`config.mk`:
```
export PLATFORM = asap7
export DESIGN_NAME = memory_bus_arbiter
export DESIGN_NICKNAME = d
export VERILOG_FILES = /design/src/rtl/memory_bus_arbiter.sv
export SDC_FILE = /design/constraint.sdc
export NUM_CORES = 1
export LEC_CHECK = 0
export BUFFER_PORTS_ARGS = -buffer_cell BUFx2_ASAP7_75t_R
export CORE_MARGIN = 1
export CORE_UTILIZATION = 36
export CORNER = BC
export DETAILED_ROUTE_END_ITERATION = 12
export SLEW_MARGIN = 25
export SYNTH_ARGS = -nofsm -noshare
export SYNTH_HDL_FRONTEND = slang
export SYNTH_SLANG_ARGS = --single-unit
```
`constraint.sdc`:
```
# times in ps, capacitances in fF
create_clock -name clk_in -period 278 [get_ports clk_in]
set_clock_uncertainty 10 [all_clocks]
set_input_delay 55.6 -clock clk_in [delete_from_list [all_inputs] [get_ports clk_in]]
set_output_delay 55.6 -clock clk_in [all_outputs]
set_load 0.5 [all_outputs]
```
`src/rtl/memory_bus_arbiter.sv`:
```
// Two-port front end for memory_system. Each port latches its own request,
// one downstream transaction runs at a time, and a watchdog aborts stuck transfers.

module memory_bus_arbiter_port (
    input  logic        clk,
    input  logic        rst_n,
    input  logic [31:0] addr,
    input  logic [31:0] write_data,
    input  logic        dispatch_read,
    input  logic        dispatch_write,
    input  logic [1:0]  mem_width,
    input  logic        clear,
    input  logic        load_read,
    input  logic [31:0] load_value,
    output logic        pending,
    output logic        req_read,
    output logic [31:0] req_addr,
    output logic [31:0] req_write_data,
    output logic [1:0]  req_width,
    output logic [31:0] read_data,
    output logic        busy
);
    logic capture;

    // A dispatch while a request is already held is dropped on the floor.
    assign capture = !pending && (dispatch_read || dispatch_write);
    assign busy    = pending | dispatch_read | dispatch_write;

    always_ff @(posedge clk or negedge rst_n) begin
        if (!rst_n) begin
            pending        <= 1'b0;
            req_read       <= 1'b0;
            req_addr       <= '0;
            req_write_data <= '0;
            req_width      <= '0;
            read_data      <= '0;
        end else begin
            if (capture) begin
                pending        <= 1'b1;
                req_read       <= dispatch_read;
                req_addr       <= addr;
                req_write_data <= write_data;
                req_width      <= mem_width;
            end else if (clear) begin
                pending <= 1'b0;
            end
            if (load_read) read_data <= load_value;
        end
    end
endmodule

module memory_bus_arbiter #(
    parameter int          FIXED_PRIORITY = 0,
    parameter int          TIMEOUT_CYCLES = 1024,
    parameter logic [31:0] ABORT_DATA     = 32'hDEAD_BEEF
) (
    input  logic        clk_in,
    input  logic        rst_n_in,
    input  logic [31:0] m0_addr,
    input  logic [31:0] m0_write_data,
    input  logic        m0_dispatch_read,
    input  logic        m0_dispatch_write,
    input  logic [1:0]  m0_mem_width,
    output logic [31:0] m0_read_data,
    output logic        m0_busy,
    input  logic [31:0] m1_addr,
    input  logic [31:0] m1_write_data,
    input  logic        m1_dispatch_read,
    input  logic        m1_dispatch_write,
    input  logic [1:0]  m1_mem_width,
    output logic [31:0] m1_read_data,
    output logic        m1_busy,
    output logic [31:0] s_addr,
    output logic [31:0] s_write_data,
    output logic        s_dispatch_read,
    output logic        s_dispatch_write,
    output logic [1:0]  s_mem_width,
    input  logic [31:0] s_read_data,
    input  logic        s_busy,
    output logic        timeout_flag
);
    localparam int CW = (TIMEOUT_CYCLES > 1) ? $clog2(TIMEOUT_CYCLES) : 1;
    localparam logic [CW-1:0] WD_LAST = CW'((TIMEOUT_CYCLES > 0) ? TIMEOUT_CYCLES - 1 : 0);

    typedef enum logic [1:0] {IDLE, ISSUE, WAIT_DONE} state_t;

    state_t           state, state_nxt;
    logic             grant, grant_nxt, last_grant, first_wait, done, abort;
    logic [CW-1:0]    wd_cnt;
    logic [31:0]      load_value;
    logic [1:0][31:0] in_addr, in_wdata, req_addr, req_wdata, rd_data;
    logic [1:0][1:0]  in_width, req_width;
    logic [1:0]       in_rd, in_wr, pend, req_read, busy, clear, load;

    assign in_addr  = {m1_addr, m0_addr};
    assign in_wdata = {m1_write_data, m0_write_data};
    assign in_width = {m1_mem_width, m0_mem_width};
    assign in_rd    = {m1_dispatch_read, m0_dispatch_read};
    assign in_wr    = {m1_dispatch_write, m0_dispatch_write};
    assign load_value = done ? s_read_data : ABORT_DATA;

    for (genvar i = 0; i < 2; i++) begin : g_port
        assign clear[i] = (done || abort) && (grant == 1'(i));
        assign load[i]  = clear[i] && req_read[i];
        memory_bus_arbiter_port u_port (
            .clk(clk_in), .rst_n(rst_n_in),
            .addr(in_addr[i]), .write_data(in_wdata[i]),
            .dispatch_read(in_rd[i]), .dispatch_write(in_wr[i]), .mem_width(in_width[i]),
            .clear(clear[i]), .load_read(load[i]), .load_value(load_value),
            .pending(pend[i]), .req_read(req_read[i]), .req_addr(req_addr[i]),
            .req_write_data(req_wdata[i]), .req_width(req_width[i]),
            .read_data(rd_data[i]), .busy(busy[i])
        );
    end

    assign m0_read_data = rd_data[0];
    assign m1_read_data = rd_data[1];
    assign m0_busy      = busy[0];
    assign m1_busy      = busy[1];
    // Downstream bus always reflects the granted request, so it stays stable through WAIT_DONE.
    assign s_addr       = req_addr[grant];
    assign s_write_data = req_wdata[grant];
    assign s_mem_width  = req_width[grant];

    always_comb begin
        state_nxt        = state;
        grant_nxt        = grant;
        done             = 1'b0;
        abort            = 1'b0;
        s_dispatch_read  = 1'b0;
        s_dispatch_write = 1'b0;
        case (state)
            IDLE: begin
                if (|pend) begin
                    state_nxt = ISSUE;
                    if (&pend) grant_nxt = (FIXED_PRIORITY != 0) ? 1'b0 : ~last_grant;
                    else       grant_nxt = pend[1];
                end
            end
            ISSUE: begin
                s_dispatch_read  = req_read[grant];
                s_dispatch_write = !req_read[grant];
                state_nxt        = WAIT_DONE;
            end
            WAIT_DONE: begin
                // s_busy is still high from our own dispatch on the first cycle.
                if (!first_wait && !s_busy) begin
                    done      = 1'b1;
                    state_nxt = IDLE;
                end else if (TIMEOUT_CYCLES > 0 && wd_cnt == WD_LAST) begin
                    abort     = 1'b1;
                    state_nxt = IDLE;
                end
            end
            default: state_nxt = IDLE;
        endcase
    end

    always_ff @(posedge clk_in or negedge rst_n_in) begin
        if (!rst_n_in) begin
            state        <= IDLE;
            grant        <= 1'b0;
            last_grant   <= 1'b0;
            first_wait   <= 1'b0;
            wd_cnt       <= '0;
            timeout_flag <= 1'b0;
        end else begin
            state      <= state_nxt;
            grant      <= grant_nxt;
            first_wait <= (state == ISSUE);
            if (state == ISSUE)          wd_cnt <= '0;
            else if (state == WAIT_DONE) wd_cnt <= wd_cnt + 1'b1;
            if (done)  last_grant   <= grant;
            if (abort) timeout_flag <= 1'b1;
        end
    end
endmodule

```
# Word-level counts from Yosys, hierarchy flattened
# Cells that the tools add are included.
[word_totals]
ff_bits = 216
latchBits = 0
mem_bits_rw = 0
mem_bits_ro = 0
in_bits = 171
output_inout_bits = 135
memories = 0
[op_classes]
addsub = 1
multipliers = 0
n_div = 0
magnitude_cmp = 1
eq_ne = 5
n_shift = 0
mux = 27
n_bitwise = 6
n_reduce_logical = 23
[ops]
columns = ["operator", "n"]
rows = [
  ["32-bit two-way mux", 5],
  ["10-bit two-way mux", 2],
  ["1-bit two-way mux", 14],
  ["10-bit by 1-bit adder with 10-bit output, second input constant", 1],
  ["10-bit == test, second input constant", 1],
  ["2-bit two-way mux", 5],
  ["1-bit logical AND", 7],
  ["2-bit one-hot mux with 3 select lines", 1],
  ["2-bit AND reduction", 3],
  ["2-bit nonzero test", 3],
  ["1-bit logical NOT", 5],
  ["1-bit bitwise OR", 4],
  ["1-bit logical OR", 3],
  ["3-bit != test, second input constant", 1],
  ["2-bit by 1-bit == test with 1-bit output, second input constant", 1],
  ["2-bit == test, second input constant", 1],
  ["2-bit logical NOT", 1],
  ["1-bit by 2-bit less-than comparator with 1-bit output, second input constant", 1],
  ["2-bit != test, second input constant", 1],
  ["1-bit NOT", 2],
  ["2-bit OR reduction", 1],
]

# Longest topological paths before layout
# Gate-level depths: netlist of the first run.
[depth]
word_depth = 8
depth_mapped = 7
mapped_depth_nobuf = 4

# Modules after synthesis
# A second synthesis of the first run with hierarchy kept.
[hier_totals]
hier_cells = 1132
area_unflattened_um2 = 153.892
[modules_own_cells]
columns = ["mod", "instances", "cells_per_inst", "area_per_inst_um2", "seq_area_each_um2"]
rows = [
  ["memory_bus_arbiter_port", 2, 425, 62.402, 37.908],
  ["memory_bus_arbiter", 1, 282, 29.087, 6.065],
]

# Worst setup path before layout of the first run
# Ideal clock, no wire load.
[synth_timing]
path_type = "register to output"
startpoint = "register grant"
endpoint = "output port s_dispatch_write"
arrival_ps = 142.5
required_time_ps = 212.4
setup_slack_ps = 69.9
path_stages_with_launch = 6
n_path_buf = 3
cell_sequence = "DFFASRHQNx1 BUFx2 OR2x2 BUFx2 BUFx2 AND3x1"
[synth_via]
elab_chain_cells = 4
[synth_rtl]
columns = ["item", "line_no", "rtl"]
rows = [
  ["from (decl)", "88", "logic grant, grant_nxt, last_grant, first_wait, done, abort;"],
  ["from (signal assigned)", "169", "grant <= grant_nxt;"],
  ["1-bit two-way mux (not written as such) (2 in series)", "142", "s_dispatch_write = !req_read[grant];"],
  ["1-bit logical NOT", "142", ""],
  ["1-bit two-way mux", "132", "case (state)"],
  ["to (decl)", "76", "output logic s_dispatch_write,"],
]
# Every way passes these cells. The select of a mux whose other input is x is not followed.

# Final worst setup path of the first run
[layout_timing]
startpoint = "register grant"
endpoint = "output port s_write_data[17]"
[layout_via]
elab_chain_cells = 2
[layout_rtl]
columns = ["item", "line_no", "rtl"]
rows = [
  ["32-bit two-way mux (not written as such) (2 in series)", "122", "assign s_write_data = req_wdata[grant];"],
  ["to (decl)", "74", "output logic [31:0] s_write_data,"],
]
# Every way passes these cells. The select of a mux whose other input is x is not followed.

==> metrics.md, run 1 <==
| Metric | Value |
|---|---|
| Outcome | `finished, violations left` |
| Failing checks | `negative setup slack` |
| Data required, critical path | `212 ps` |
| Clk sink count | `216` |
| Final Hold Viols | `0` |
| Starting Density | `36.3%` |
| Gpl congestion | `0.568` |
| Post-DRT Antenna Nets | `0` |
| Netlist Area Pre-Place | `157 um^2` |
| Routed vias/inst | `6.35` |
| Switch share | `34.2%` |
| PortBufs | `305` |
| Reg-to-Reg Start | `wd_cnt[1]$_DFFE_PN0P_` |
| First-pass GRT wire length | `6530 um` |
| CTS Root Cell | `BUFx4` |
| Class of the worst hold path | `input port to flop` |
| Non-filler cells, final | `2,109` |
| Critical Path AT | `224 ps` |
| Mapped Cells | `1,106` |
| CP max FO | `24` |
| Tcrit/Tclk final | `104%` |
| Final nets | `2,106` |
| Die Height | `22.9 um` |
| Max-slew violation count | `0` |
| Count leader, synth | `DFFASRHQNx1` |
| Die Area | `525 um^2` |
| Peak supply drop | `6.37 mV` |
| Num CTS Buffers | `27` |
| Final WL | `4170 um` |
| Seq/Total Area, Yosys | `52.0%` |
| Post-DP HPWL | `2960 um` |
| Vias in the first global route | `12,600` |
| Crit path kind | `flop to primary output` |
| Int Power | `4120 uW` |
| Final min period | `290 ps` |
| Clock latency on the worst-skew pair | `73 ps` |
| Chip width | `22.9 um` |
| CTS Buffer Depth | `3` |
| Post-synth top area cell | `DFFASRHQNx1` |
| Worst-Margin Slew | `139 ps` |
| Distinct cell type count after synthesis | `31` |
| RSZ-0062 raised after global routing | `yes` |
| YS warnings | `1` |
| Slew margin rel. | `56.5%` |
| Post-route DRC | `0` |
| Fillers | `2,272` |
| Core footprint | `433 um^2` |
| Fraction of layout cells with a size suffix above 1 | `44.2%` |
| Synth cell count leaders | `DFFASRHQNx1, INVx1, AO21x1` |
| Clock Pin Slew Worst Setup and Hold Paths | `12 ps` |
| Rows | `77` |
| Sw power | `2150 uW` |
| Area contributors post-synth | `DFFASRHQNx1, AO21x1, NOR2x1` |
| Area growth syn-to-layout | `42.4%` |
| Crit. End Element | `primary output` |
| Worst hold start | `m1_dispatch_write` |
| Wire per inst | `1.98 um` |
| Placed Cells incl. Taps | `1,744` |
| Final Cell Area | `224 um^2` |
| # IOs | `306` |
| TritonRoute pass-1 iters | `4` |
| Power per cell area | `28,000 mW/mm^2` |
| Max Cap Viol | `0` |
| Async SR Flop Fraction | `100%` |
| Aggregate global routing overflow | `0` |
| Avg Synthesized Cell Area | `0.142 um^2` |
| Final setup violating endpoints | `60` |
| Leak | `0.111 uW` |
| Startpoint types | `flop` |
| Ant diodes | `0` |
| Worst setup startpoint | `grant$_DFFE_PN0P_` |
| Gate power share | `47.6%` |
| Vias | `13,400` |
| Total GRT Usage | `9.41%` |
| Post-Place Cell Area | `192 um^2` |
| Max Fclk | `3450 MHz` |
| Top cell type's share of synthesized area | `52.0%` |
| CTS tree | `done` |
| Register share of total power | `33.2%` |
| Seq cells post-synth | `216` |
| Main synth FF type | `DFFASRHQNx1` |
| Largest net degree at the start of global routing | `47` |
| First DRT Iteration DRCs | `241` |
| H-tree depth | `1` |
| Final core utilization | `51.8%` |
| Setup_tns | `-472 ps` |
| Final Worst Setup Slack | `-11.9 ps` |
| Part of the power in the clock network | `19.2%` |
==> cells by family after synthesis <==
family	synth area share, %
and+or+nand+nor	15.6
DFF	52.0
buffers and inverters	8.67
other	0.0278
xor gates and xnor gates	0.102
AOI/OAI and AO/OA	23.6
==> critical path: stages, from the launching register on <==
cell and delay [ps]:
DFFASRHQNx1 54, BUFx6f 23, BUFx12f 19, NAND2x2 14, OA21x2 17, BUFx3 12
==> repair_timing <==
item / 4_1_cts / 5_1_grt
endpoints found under the setup margin: 64 / 66
hold endpoints to repair: 193 / 0
setup buffers: 4 / 5
hold buffers: 305 / 0
cloned: 0 / 2
pin swaps: 0 / 3
resized for setup: 5 / 26
==> final timing paths <==
| check | endpoint | slack [ps] | depth (start not counted) |
|---|---|---|---|
| max reg2reg | g_port[0].u_port.read_data[6]$_DFFE_PN0P_ | 47 | 5 |
| min in group asynchronous | wd_cnt[1]$_DFFE_PN0P_ | 10 | 3 |
| max | s_write_data[17] | -12 | 5 |
| max in group asynchronous | g_port[1].u_port.req_addr[12]$_DFFE_PN0P_ | 202 | 3 |
| min reg2reg | timeout_flag$_DFFE_PN0P_ | 28 | 1 |
| min | g_port[1].u_port.pending$_DFFE_PN0P_ | 6 | 3 |
==> power groups by stage <==
stage	Clock, uW	Combinational, uW	Sequential (uW)
floorplan	0	2100	2050
global placement	0	2740	2100
detailed placement	0	2750	2100
CTS	1220	2900	2080
global route	1260	3140	2110
finish	1200	2990	2080
==> metal layers <==
metal  global-route usage (%)  vias to the layer above  share of wire (%)  wire length (um)
M1                          -                     5054                  -                 -
M2                       22.8                     7251                 39              1620
M3                       17.5                      926                 44              1850
M4                       3.79                      159                 13               546
M5                       2.38                        2                3.7               155
M6                          0                        0                  0                 0
M7                          0                        -                  0                 0
==> through the flow <==
step	hold slack, ps	setup WS, ps	power [uW]
floorplan	25.9	69.9	4160
global placement	27.5	51.3	4840
finish	6.29	-11.9	6270
CTS	1.87	-14.3	6200
global route	0.159	-25.4	6510
detailed placement	27.8	44.9	4860
==> layout by cell type (no fill, tap or decap), types with 2 or more instances in the layout <==
master       synthesis  final
OR2x2                6      6
OA21x2              97     97
BUFx6f               6     13
AND2x2               3      3
NAND2x1             71     65
BUFx8                0     29
AO22x1              16     16
OR4x1                5      5
NAND2x2              0      6
AOI22x1             24     24
BUFx3                7     40
BUFx12               0     10
DFFASRHQNx1        216    216
AO21x2               8      8
OR4x2                3      3
NOR2x1             136    136
OA211x2             26     26
BUFx4                0      5
INVx1              172    172
INVx3                0      3
BUFx12f              0      3
AND3x1              11     11
OR3x1               34     34
AO21x1             171    171
OR5x1                3      3
AND4x1               2      2
OAI21x1              9      9
BUFx2               63    605
TIEHIx1              1    216
AO32x1               8      8
AOI21x1              2      2
==> state kept, by name, indices dropped and copies added (netlist names) <==
register	cells
first_wait	1
wd_cnt	10
last_grant	1
state	2
g_port.u_port.read_data	64
timeout_flag	1
g_port.u_port.req_write_data	64
g_port.u_port.req_width	4
g_port.u_port.pending	2
g_port.u_port.req_addr	64
g_port.u_port.req_read	2
grant	1
==> cell type report <==
cell class	instances	area (um^2)	area share [%]
tie cells	216	9.45	4.21
multi-input cells	640	62.3	27.8
repair buffers	661	50.4	22.5
well taps	154	4.49	2.00
clock buffers	45	7.93	3.54
clock inverters	4	0.306	0.137
flip-flops and latches	216	81.9	36.5
inverters	173	7.58	3.38
Note: power is estimated with default switching activity, not from simulation.
==> run 2, diff against run 1 <==
--- a/config.mk
+++ b/config.mk
@@ -6,10 +6,13 @@
 export NUM_CORES = 1
 export LEC_CHECK = 0
 export BUFFER_PORTS_ARGS = -buffer_cell BUFx2_ASAP7_75t_R
+export CELL_PAD_IN_SITES_DETAIL_PLACEMENT = 1
+export CELL_PAD_IN_SITES_GLOBAL_PLACEMENT = 1
 export CORE_MARGIN = 1
-export CORE_UTILIZATION = 36
+export CORE_UTILIZATION = 43
 export CORNER = BC
 export DETAILED_ROUTE_END_ITERATION = 12
+export PLACE_DENSITY_LB_ADDON = 0.1
 export SLEW_MARGIN = 25
 export SYNTH_ARGS = -nofsm -noshare
 export SYNTH_HDL_FRONTEND = slang
==> constraint.sdc (replaced) <==
# times in ps, capacitances in fF
create_clock -name clk_in -period 280 [get_ports clk_in]
set_clock_uncertainty 10 [all_clocks]
set_input_delay 56 -clock clk_in [delete_from_list [all_inputs] [get_ports clk_in]]
set_output_delay 56 -clock clk_in [all_outputs]
set_load 0.5 [all_outputs]
==> run 2 against run 1 <==
The flow still finishes with violations (negative setup slack). Sequential cell count unchanged. Sequential power about the same. Via count rose by 3.8%. Worst setup slack lost 0.40 ps. Final cell count shrank 0.71%. Die area down 15%. Critical path depth rose by 1. Register-to-register slack worse by 11 ps. Largest cell class unchanged.
==> metrics.md, run 2 (synthesis gave the netlist of run 1 again) <==
| Metric | Value |
|---|---|
| Num CTS Buffers | `27 (unchanged)` |
| Total GRT Usage | `12.3% (was 9.41%)` |
| # IOs | `306 (unchanged)` |
| Reg-to-Reg End | `g_port[1].u_port.read_data[1]$_DFFE_PN0P_ (was g_port[0].u_port.read_data[6]$_DFFE_PN0P_)` |
| Clock latency on the worst-skew pair | `74 ps (was 73 ps)` |
| Post-Place Cell Area | `191 um^2 (was 192 um^2)` |
| Ant diodes | `0 (unchanged)` |
| TritonRoute pass-1 iters | `4 (unchanged)` |
| Die Area | `447 um^2 (was 525 um^2)` |
| Int Power | `3990 uW (was 4120 uW)` |
| Routed vias/inst | `6.64 (was 6.35)` |
| Slew margin rel. | `64.1% (was 56.5%)` |
| Slowest CP cell | `DFFASRHQNx1 (unchanged)` |
| Worst hold start | `m1_dispatch_write (unchanged)` |
| Hold endpoint | `g_port[1].u_port.pending$_DFFE_PN0P_ (unchanged)` |
| Failing checks | `negative setup slack (unchanged)` |
| Register share of total power | `33.6% (was 33.2%)` |
| PortBufs | `305 (unchanged)` |
| Setup_tns | `-387 ps (was -472 ps)` |
| Gate power share | `49.7% (was 47.6%)` |
| Non-filler cells, final | `2,094 (was 2,109)` |
| Largest regs | `g_port.u_port.read_data (64), g_port.u_port.req_addr (64), g_port.u_port.req_write_data (64) (unchanged)` |
| CTS Root Cell | `BUFx4 (unchanged)` |
| Vias in the first global route | `13,500 (was 12,600)` |
| H-tree depth | `1 (unchanged)` |
| Reg-to-Reg Start | `grant$_DFFE_PN0P_ (was wd_cnt[1]$_DFFE_PN0P_)` |
| Final WL | `4700 um (was 4170 um)` |
| RSZ-0062 raised after global routing | `yes (unchanged)` |
| Class of the worst hold path | `input port to flop (unchanged)` |
| Worst-Margin Slew | `115 ps (was 139 ps)` |
| Final Worst Setup Slack | `-12.3 ps (was -11.9 ps)` |
| Crit path kind | `flop to primary output (unchanged)` |
| Post-route DRC | `0 (unchanged)` |
| Worst hold path depth | `3 (unchanged)` |
| Worst setup startpoint | `grant$_DFFE_PN0P_ (unchanged)` |
| Flop2flop setup slack | `36 ps (was 47 ps)` |
| Final min period | `292 ps` |
| Crit-path cells | `BUFx10 > BUFx6f > BUFx12f > NAND2x1 > OA21x2 > BUFx2 (was BUFx6f > BUFx12f > NAND2x2 > OA21x2 > BUFx3)` |
| Die Height | `21.1 um (was 22.9 um)` |
| Max Cap Viol | `0 (unchanged)` |
| Placed Cells incl. Taps | `1,726 (was 1,744)` |
| Fraction of layout cells with a size suffix above 1 | `44.0% (was 44.2%)` |
| CTS tree | `done (unchanged)` |
| Final Hold Viols | `0 (unchanged)` |
| Final setup violating endpoints | `57 (was 60)` |
| Critical Path AT | `226 ps (was 224 ps)` |
| Aggregate global routing overflow | `0 (unchanged)` |
| Gpl congestion | `0.556 (was 0.568)` |
| R2R depth | `7 (was 5)` |
| Largest net degree at the start of global routing | `53 (was 47)` |
| Post-DP HPWL | `2900 um (was 2960 um)` |
| CP max FO | `18 (was 24)` |
| Sw power | `2190 uW (was 2150 uW)` |
| Part of the power in the clock network | `16.7% (was 19.2%)` |
| Tcrit/Tclk final | `104%` |
| Vias | `13,900 (was 13,400)` |
| First DRT Iteration DRCs | `359 (was 241)` |
| Wire per inst | `2.24 um (was 1.98 um)` |
| Final nets | `2,111 (was 2,106)` |
| First-pass GRT wire length | `7230 um (was 6530 um)` |
| Switch share | `35.4% (was 34.2%)` |
| Starting Density | `43.7% (was 36.3%)` |
| Final Cell Area | `224 um^2 (about the same)` |
| Clk sink count | `216 (unchanged)` |
| Commonest non-fill, non-tap cell in the layout | `BUFx2 (unchanged)` |
| Area growth syn-to-layout | `41.9% (was 42.4%)` |
| Final core utilization | `62.0% (was 51.8%)` |
| Outcome | `finished, violations left (unchanged)` |
| Max Fclk | `3420 MHz` |
| Data required, critical path | `214 ps (was 212 ps)` |
| Startpoint types | `flop (unchanged)` |
| Peak supply drop | `6.58 mV (was 6.37 mV)` |
| Chip width | `21.1 um (was 22.9 um)` |
| CTS Buffer Depth | `3 (unchanged)` |
| Max-slew violation count | `0 (unchanged)` |
| Leak | `0.111 uW (about the same)` |
| Core footprint | `360 um^2 (was 433 um^2)` |
| Rows | `70 (was 77)` |
| Power per cell area | `27,700 mW/mm^2 (was 28,000 mW/mm^2)` |
| Commonest cells after routing, fill and taps aside | `BUFx2, DFFASRHQNx1, TIEHIx1 (unchanged)` |
| Crit. End Element | `primary output (unchanged)` |
| Clock Pin Slew Worst Setup and Hold Paths | `12 ps (about the same)` |
| Slowest stage delay, CP | `46 ps (was 54 ps)` |
| Post-DRT Antenna Nets | `0 (unchanged)` |
-- run 2: changes by cell type in the layout (fill, tap and decap cells not counted), sizes merged --
cell,before,now
CKINVDC,0,1
INV,177,175
-- run 2: metal layers --
metal  track usage, %  up-vias  wire length [um]
M1                  -     5058                 -
M2               27.2     7706              1660
M3               25.6      945              2320
M4               4.67      198               546
M5               2.77        0               175
M6                  0        0                 0
M7                  0        -                 0
-- run 2: critical path, delay by kind of cell (launching register included) --
family | cells | cell delay (ps)
flops | 1 | 46
compound gates | 1 | 17
simple gates | 1 | 14
buf+inv | 4 | 65
-- run 2: worst max-delay path by stage --
| stage | cells after the start | end |
|---|---|---|
| finish | 6 | s_write_data[2] |
| global route | 6 | s_write_data[12] |
| CTS | 5 | s_addr[8] |
| detailed placement | 5 | s_dispatch_read |
| global placement | 5 | s_dispatch_read |
| floorplan | 5 | s_dispatch_write |
-- run 2: stage by stage --
step / hold slack, ps / worst slack [ps] / power [uW]
after floorplan: 25.9 / 71.5 / 4130
after global placement: 27.6 / 53.9 / 4780
after detailed placement: 27.9 / 53.0 / 4820
after CTS: 3.79 / -3.81 / 6040
after global routing: 2.78 / -19.5 / 6400
final: 6.41 / -12.3 / 6180
-- run 2: final cells by class --
class	count	area, um^2
clock inverters	3	0.496
fillers	2859	137
tie cells	216	9.45
well taps	140	4.08
flip-flops and latches	216	81.9
multi-input cells	640	62.0
repair buffers	666	51.6
clock buffers	40	6.49
inverters	173	7.58
-- run 2: what timing repair did --
item,in CTS,in global routing
hold endpoints to repair,197,0
setup buffers,3,9
hold buffers,306,0
gates resized for setup,18,9
cloned,3,4
setup endpoints to repair,57,62
-- run 2: power by group through the flow --
stage | combinational, uW | clock [uW] | sequential [uW]
2_1_floorplan | 2090 | 0 | 2040
3_3_place_gp | 2700 | 0 | 2080
3_5_place_dp | 2730 | 0 | 2090
4_1_cts | 2930 | 1040 | 2070
5_1_grt | 3220 | 1070 | 2100
6_report | 3070 | 1030 | 2080
==> run 3, diff against run 2 <==
--- a/config.mk
+++ b/config.mk
@@ -16,4 +16,6 @@
 export SLEW_MARGIN = 25
 export SYNTH_ARGS = -nofsm -noshare
 export SYNTH_HDL_FRONTEND = slang
+export SYNTH_HIERARCHICAL = 1
+export SYNTH_MINIMUM_KEEP_SIZE = 0
 export SYNTH_SLANG_ARGS = --single-unit
==> run 3 against run 2 <==
The flow now finishes without violations. Largest cell class unchanged. Non-clock buffer count is 18 lower. First-iteration DRC count shrank 11%. Worst hold slack gained 0.16 ps.
==> metrics.md, run 3 <==
| Metric | Value |
|---|---|
| Largest regs | `g_port.u_port/read_data (64), g_port.u_port/req_addr (64), g_port.u_port/req_write_data (64) (was g_port.u_port.read_data (64), g_port.u_port.req_addr (64), g_port.u_port.req_write_data (64))` |
| Tcrit/Tclk final | `100% (was 104%)` |
| PortBufs | `305 (unchanged)` |
| Async SR Flop Fraction | `100% (unchanged)` |
| Max Fclk | `3570 MHz (was 3420 MHz)` |
| Gpl congestion | `0.559 (was 0.556)` |
| Count leader, synth | `AO21x1 (was DFFASRHQNx1)` |
| CTS Root Cell | `BUFx4 (unchanged)` |
| Final setup violating endpoints | `0 (was 57)` |
| Largest net degree at the start of global routing | `55 (was 53)` |
| Crit path kind | `flop to primary output (unchanged)` |
| Clk sink count | `216 (unchanged)` |
| Final Hold Viols | `0 (unchanged)` |
| Die Height | `20.9 um (was 21.1 um)` |
| Worst hold start | `m1_dispatch_write (unchanged)` |
| Reg-to-Reg End | `g_port[1].u_port/read_data[31]$_DFFE_PN0P_ (was g_port[1].u_port.read_data[1]$_DFFE_PN0P_)` |
| Class of the worst hold path | `input port to flop (unchanged)` |
| Flop2flop setup slack | `24 ps (was 36 ps)` |
| Post-synth top area cell | `DFFASRHQNx1 (unchanged)` |
| Final nets | `2,128 (was 2,111)` |
| Outcome | `finished clean (was finished, violations left)` |
| Worst-Margin Slew | `101 ps (was 115 ps)` |
| Synth cell count leaders | `AO21x1, INVx1, DFFASRHQNx1 (was DFFASRHQNx1, INVx1, AO21x1)` |
| Crit. End Element | `primary output (unchanged)` |
| Gate power share | `47.6% (was 49.7%)` |
| Clock Pin Slew Worst Setup and Hold Paths | `12 ps (about the same)` |
| Area growth syn-to-layout | `41.9% (about the same)` |
| YS warnings | `34 (was 1)` |
| CP max FO | `18 (unchanged)` |
| Core footprint | `351 um^2 (was 360 um^2)` |
| Final Cell Area | `218 um^2 (was 224 um^2)` |
| Area contributors post-synth | `DFFASRHQNx1, AO21x1, NOR2x1 (unchanged)` |
| Peak supply drop | `7.62 mV (was 6.58 mV)` |
| Routed vias/inst | `6.20 (was 6.64)` |
| Post-DP HPWL | `2730 um (was 2900 um)` |
| Power per cell area | `30,200 mW/mm^2 (was 27,700 mW/mm^2)` |
| Worst hold path depth | `4 (was 3)` |
| Fraction of layout cells with a size suffix above 1 | `41.6% (was 44.0%)` |
| Commonest cells after routing, fill and taps aside | `BUFx2, AO21x1, INVx1 (was BUFx2, DFFASRHQNx1, TIEHIx1)` |
| Part of the power in the clock network | `15.2% (was 16.7%)` |
| Rows | `69 (was 70)` |
| Die Area | `438 um^2 (was 447 um^2)` |
| Hold endpoint | `g_port[1].u_port/req_read$_DFFE_PN0P_ (was g_port[1].u_port.pending$_DFFE_PN0P_)` |
| Aggregate global routing overflow | `0 (unchanged)` |
| R2R depth | `7 (unchanged)` |
| CTS Buffer Depth | `3 (unchanged)` |
| Post-DRT Antenna Nets | `0 (unchanged)` |
| Fillers | `2,841 (was 2,859)` |
| Area of the multi-input gates | `57.0 um^2 (was 62.0 um^2)` |
| H-tree depth | `1 (unchanged)` |
| Data required, critical path | `214 ps (about the same)` |
| Starting Density | `43.8% (was 43.7%)` |
| First DRT Iteration DRCs | `320 (was 359)` |
| Seq cells post-synth | `216 (unchanged)` |
| FF/Latch Area | `81.9 um^2 (unchanged)` |
| Max-slew violation count | `0 (unchanged)` |
| Top cell type's share of synthesized area | `53.2% (was 52.0%)` |
| Vias | `13,100 (was 13,900)` |
| Post-route DRC | `0 (unchanged)` |
| Int Power | `4400 uW (was 3990 uW)` |
| Startpoint types | `flop (unchanged)` |
| TritonRoute pass-1 iters | `3 (was 4)` |
| Main synth FF type | `DFFASRHQNx1 (unchanged)` |
| Switch share | `33.3% (was 35.4%)` |
| First-pass GRT wire length | `6900 um (was 7230 um)` |
| Final min period | `280 ps (was 292 ps)` |
| CTS tree | `done (unchanged)` |
| Reg-to-Reg Start | `wd_cnt[4]$_DFFE_PN0P_ (was grant$_DFFE_PN0P_)` |
| Post-Place Cell Area | `187 um^2 (was 191 um^2)` |
| Chip width | `20.9 um (was 21.1 um)` |
| Worst slack, placed | `33.7 ps (was 53.0 ps)` |
| Distinct cell type count after synthesis | `27 (was 31)` |
| RSZ-0062 raised after global routing | `yes (unchanged)` |
| Num CTS Buffers | `26 (was 27)` |
| Seq/Total Area, Yosys | `53.2% (was 52.0%)` |
| Netlist Area Pre-Place | `154 um^2 (was 157 um^2)` |
| Clock latency on the worst-skew pair | `74 ps (about the same)` |
| Ant diodes | `0 (unchanged)` |
| Slew margin rel. | `68.3% (was 64.1%)` |
| Wire per inst | `2.14 um (was 2.24 um)` |
| Commonest non-fill, non-tap cell in the layout | `BUFx2 (unchanged)` |
| Final WL | `4510 um (was 4700 um)` |
| Total GRT Usage | `12.2% (was 12.3%)` |
| Max Cap Viol | `0 (unchanged)` |
| Critical Path AT | `214 ps (was 226 ps)` |
| Vias in the first global route | `13,000 (was 13,500)` |
| Register share of total power | `37.1% (was 33.6%)` |
| Sw power | `2190 uW (about the same)` |
| Avg Synthesized Cell Area | `0.136 um^2 (was 0.142 um^2)` |
| Mapped Cells | `1,132 (was 1,106)` |
| Leak | `0.109 uW (was 0.111 uW)` |
| # IOs | `306 (unchanged)` |
| Final Worst Setup Slack | `0.0550 ps (was -12.3 ps)` |
-- run 3: final cells by class --
cell class	count	area share (%)
clock buffer	42	3.01
multi-input combinational	627	26.1
sequential	216	37.5
tap	138	1.84
timing repair buffer	648	22.8
tie	216	4.33
inverter	222	4.47
-- run 3: layer usage --
metal / global-route usage (%) / wire length (um) / vias up
M3: 26.2 / 2250 / 950
M4: 4.33 / 561 / 186
M2: 26.7 / 1540 / 7050
M5: 2.46 / 160 / 0
M6: 0 / 0 / 0
M1: - / - / 4893
M7: 0 / 0 / -
-- run 3: worst max-delay path by stage --
stage	from	end	slack (ps)	cells past startpoint
floorplan	wd_cnt[5]$_DFFE_PN0P_	g_port[1].u_port/read_data[10]$_DFFE_PN0P_	28	8
global placement	wd_cnt[4]$_DFFE_PN0P_	g_port[1].u_port/read_data[30]$_DFFE_PN0P_	36	7
detailed placement	wd_cnt[4]$_DFFE_PN0P_	g_port[1].u_port/read_data[24]$_DFFE_PN0P_	34	7
CTS	grant$_DFFE_PN0P_	s_dispatch_read	-2	6
global route	grant$_DFFE_PN0P_	s_write_data[3]	-10	6
finish	grant$_DFFE_PN0P_	s_write_data[20]	0.05	5
-- run 3: through the flow --
step | hold WS (ps) | cells | total power [uW] | utilization, % | TNS [ps]
5_1_grt | 1.68 | 2109 | 6820 | 62.2 | -349
3_5_place_dp | 28.3 | 1754 | 5260 | 53.1 | 0
2_1_floorplan | 25.8 | 1345 | 4470 | - | 0
6_report | 6.57 | 2109 | 6590 | 62.2 | 0
4_1_cts | 0.235 | 2106 | 6450 | 61.8 | -9.12
3_3_place_gp | 27.9 | 1754 | 5220 | 53.1 | 0
-- run 3: timing repair --
item                                    in CTS  in global routing
pin swaps                                    2                 26
gates cloned                                 2                  2
endpoints found under the setup margin      68                 68
endpoints found under the hold margin      220                  2
setup buffers                                5                  0
hold buffers                               303                  1
gates resized for setup                     28                 29
-- run 3: power by group through the flow --
stage	sequential, uW	combinational (uW)	clock [uW]
after global placement	2450	2770	0
final	2450	3140	1000
after global routing	2480	3300	1050
after floorplan	2410	2060	0
after CTS	2430	3010	1010
after detailed placement	2460	2800	0
-- run 3: worst max-delay path: stages, from the launching register on --
cell	delay, ps
DFFASRHQNx1	42
BUFx6f	20
BUFx12f	17
AND2x2	21
AO21x1	16
BUFx2	14
-- run 3: cells by family (layout without fill, tap and decap cells) --
kind of cell	count (synthesis)	in the layout	synth area share (%)
AND/OR/NAND/NOR	328	328	18.8
AO/OA/AOI/OAI	298	298	17.4
buffers and inverters	286	912	10.4
flip-flops	216	216	53.2
other	3	216	0.0853
XOR/XNOR	1	1	0.104
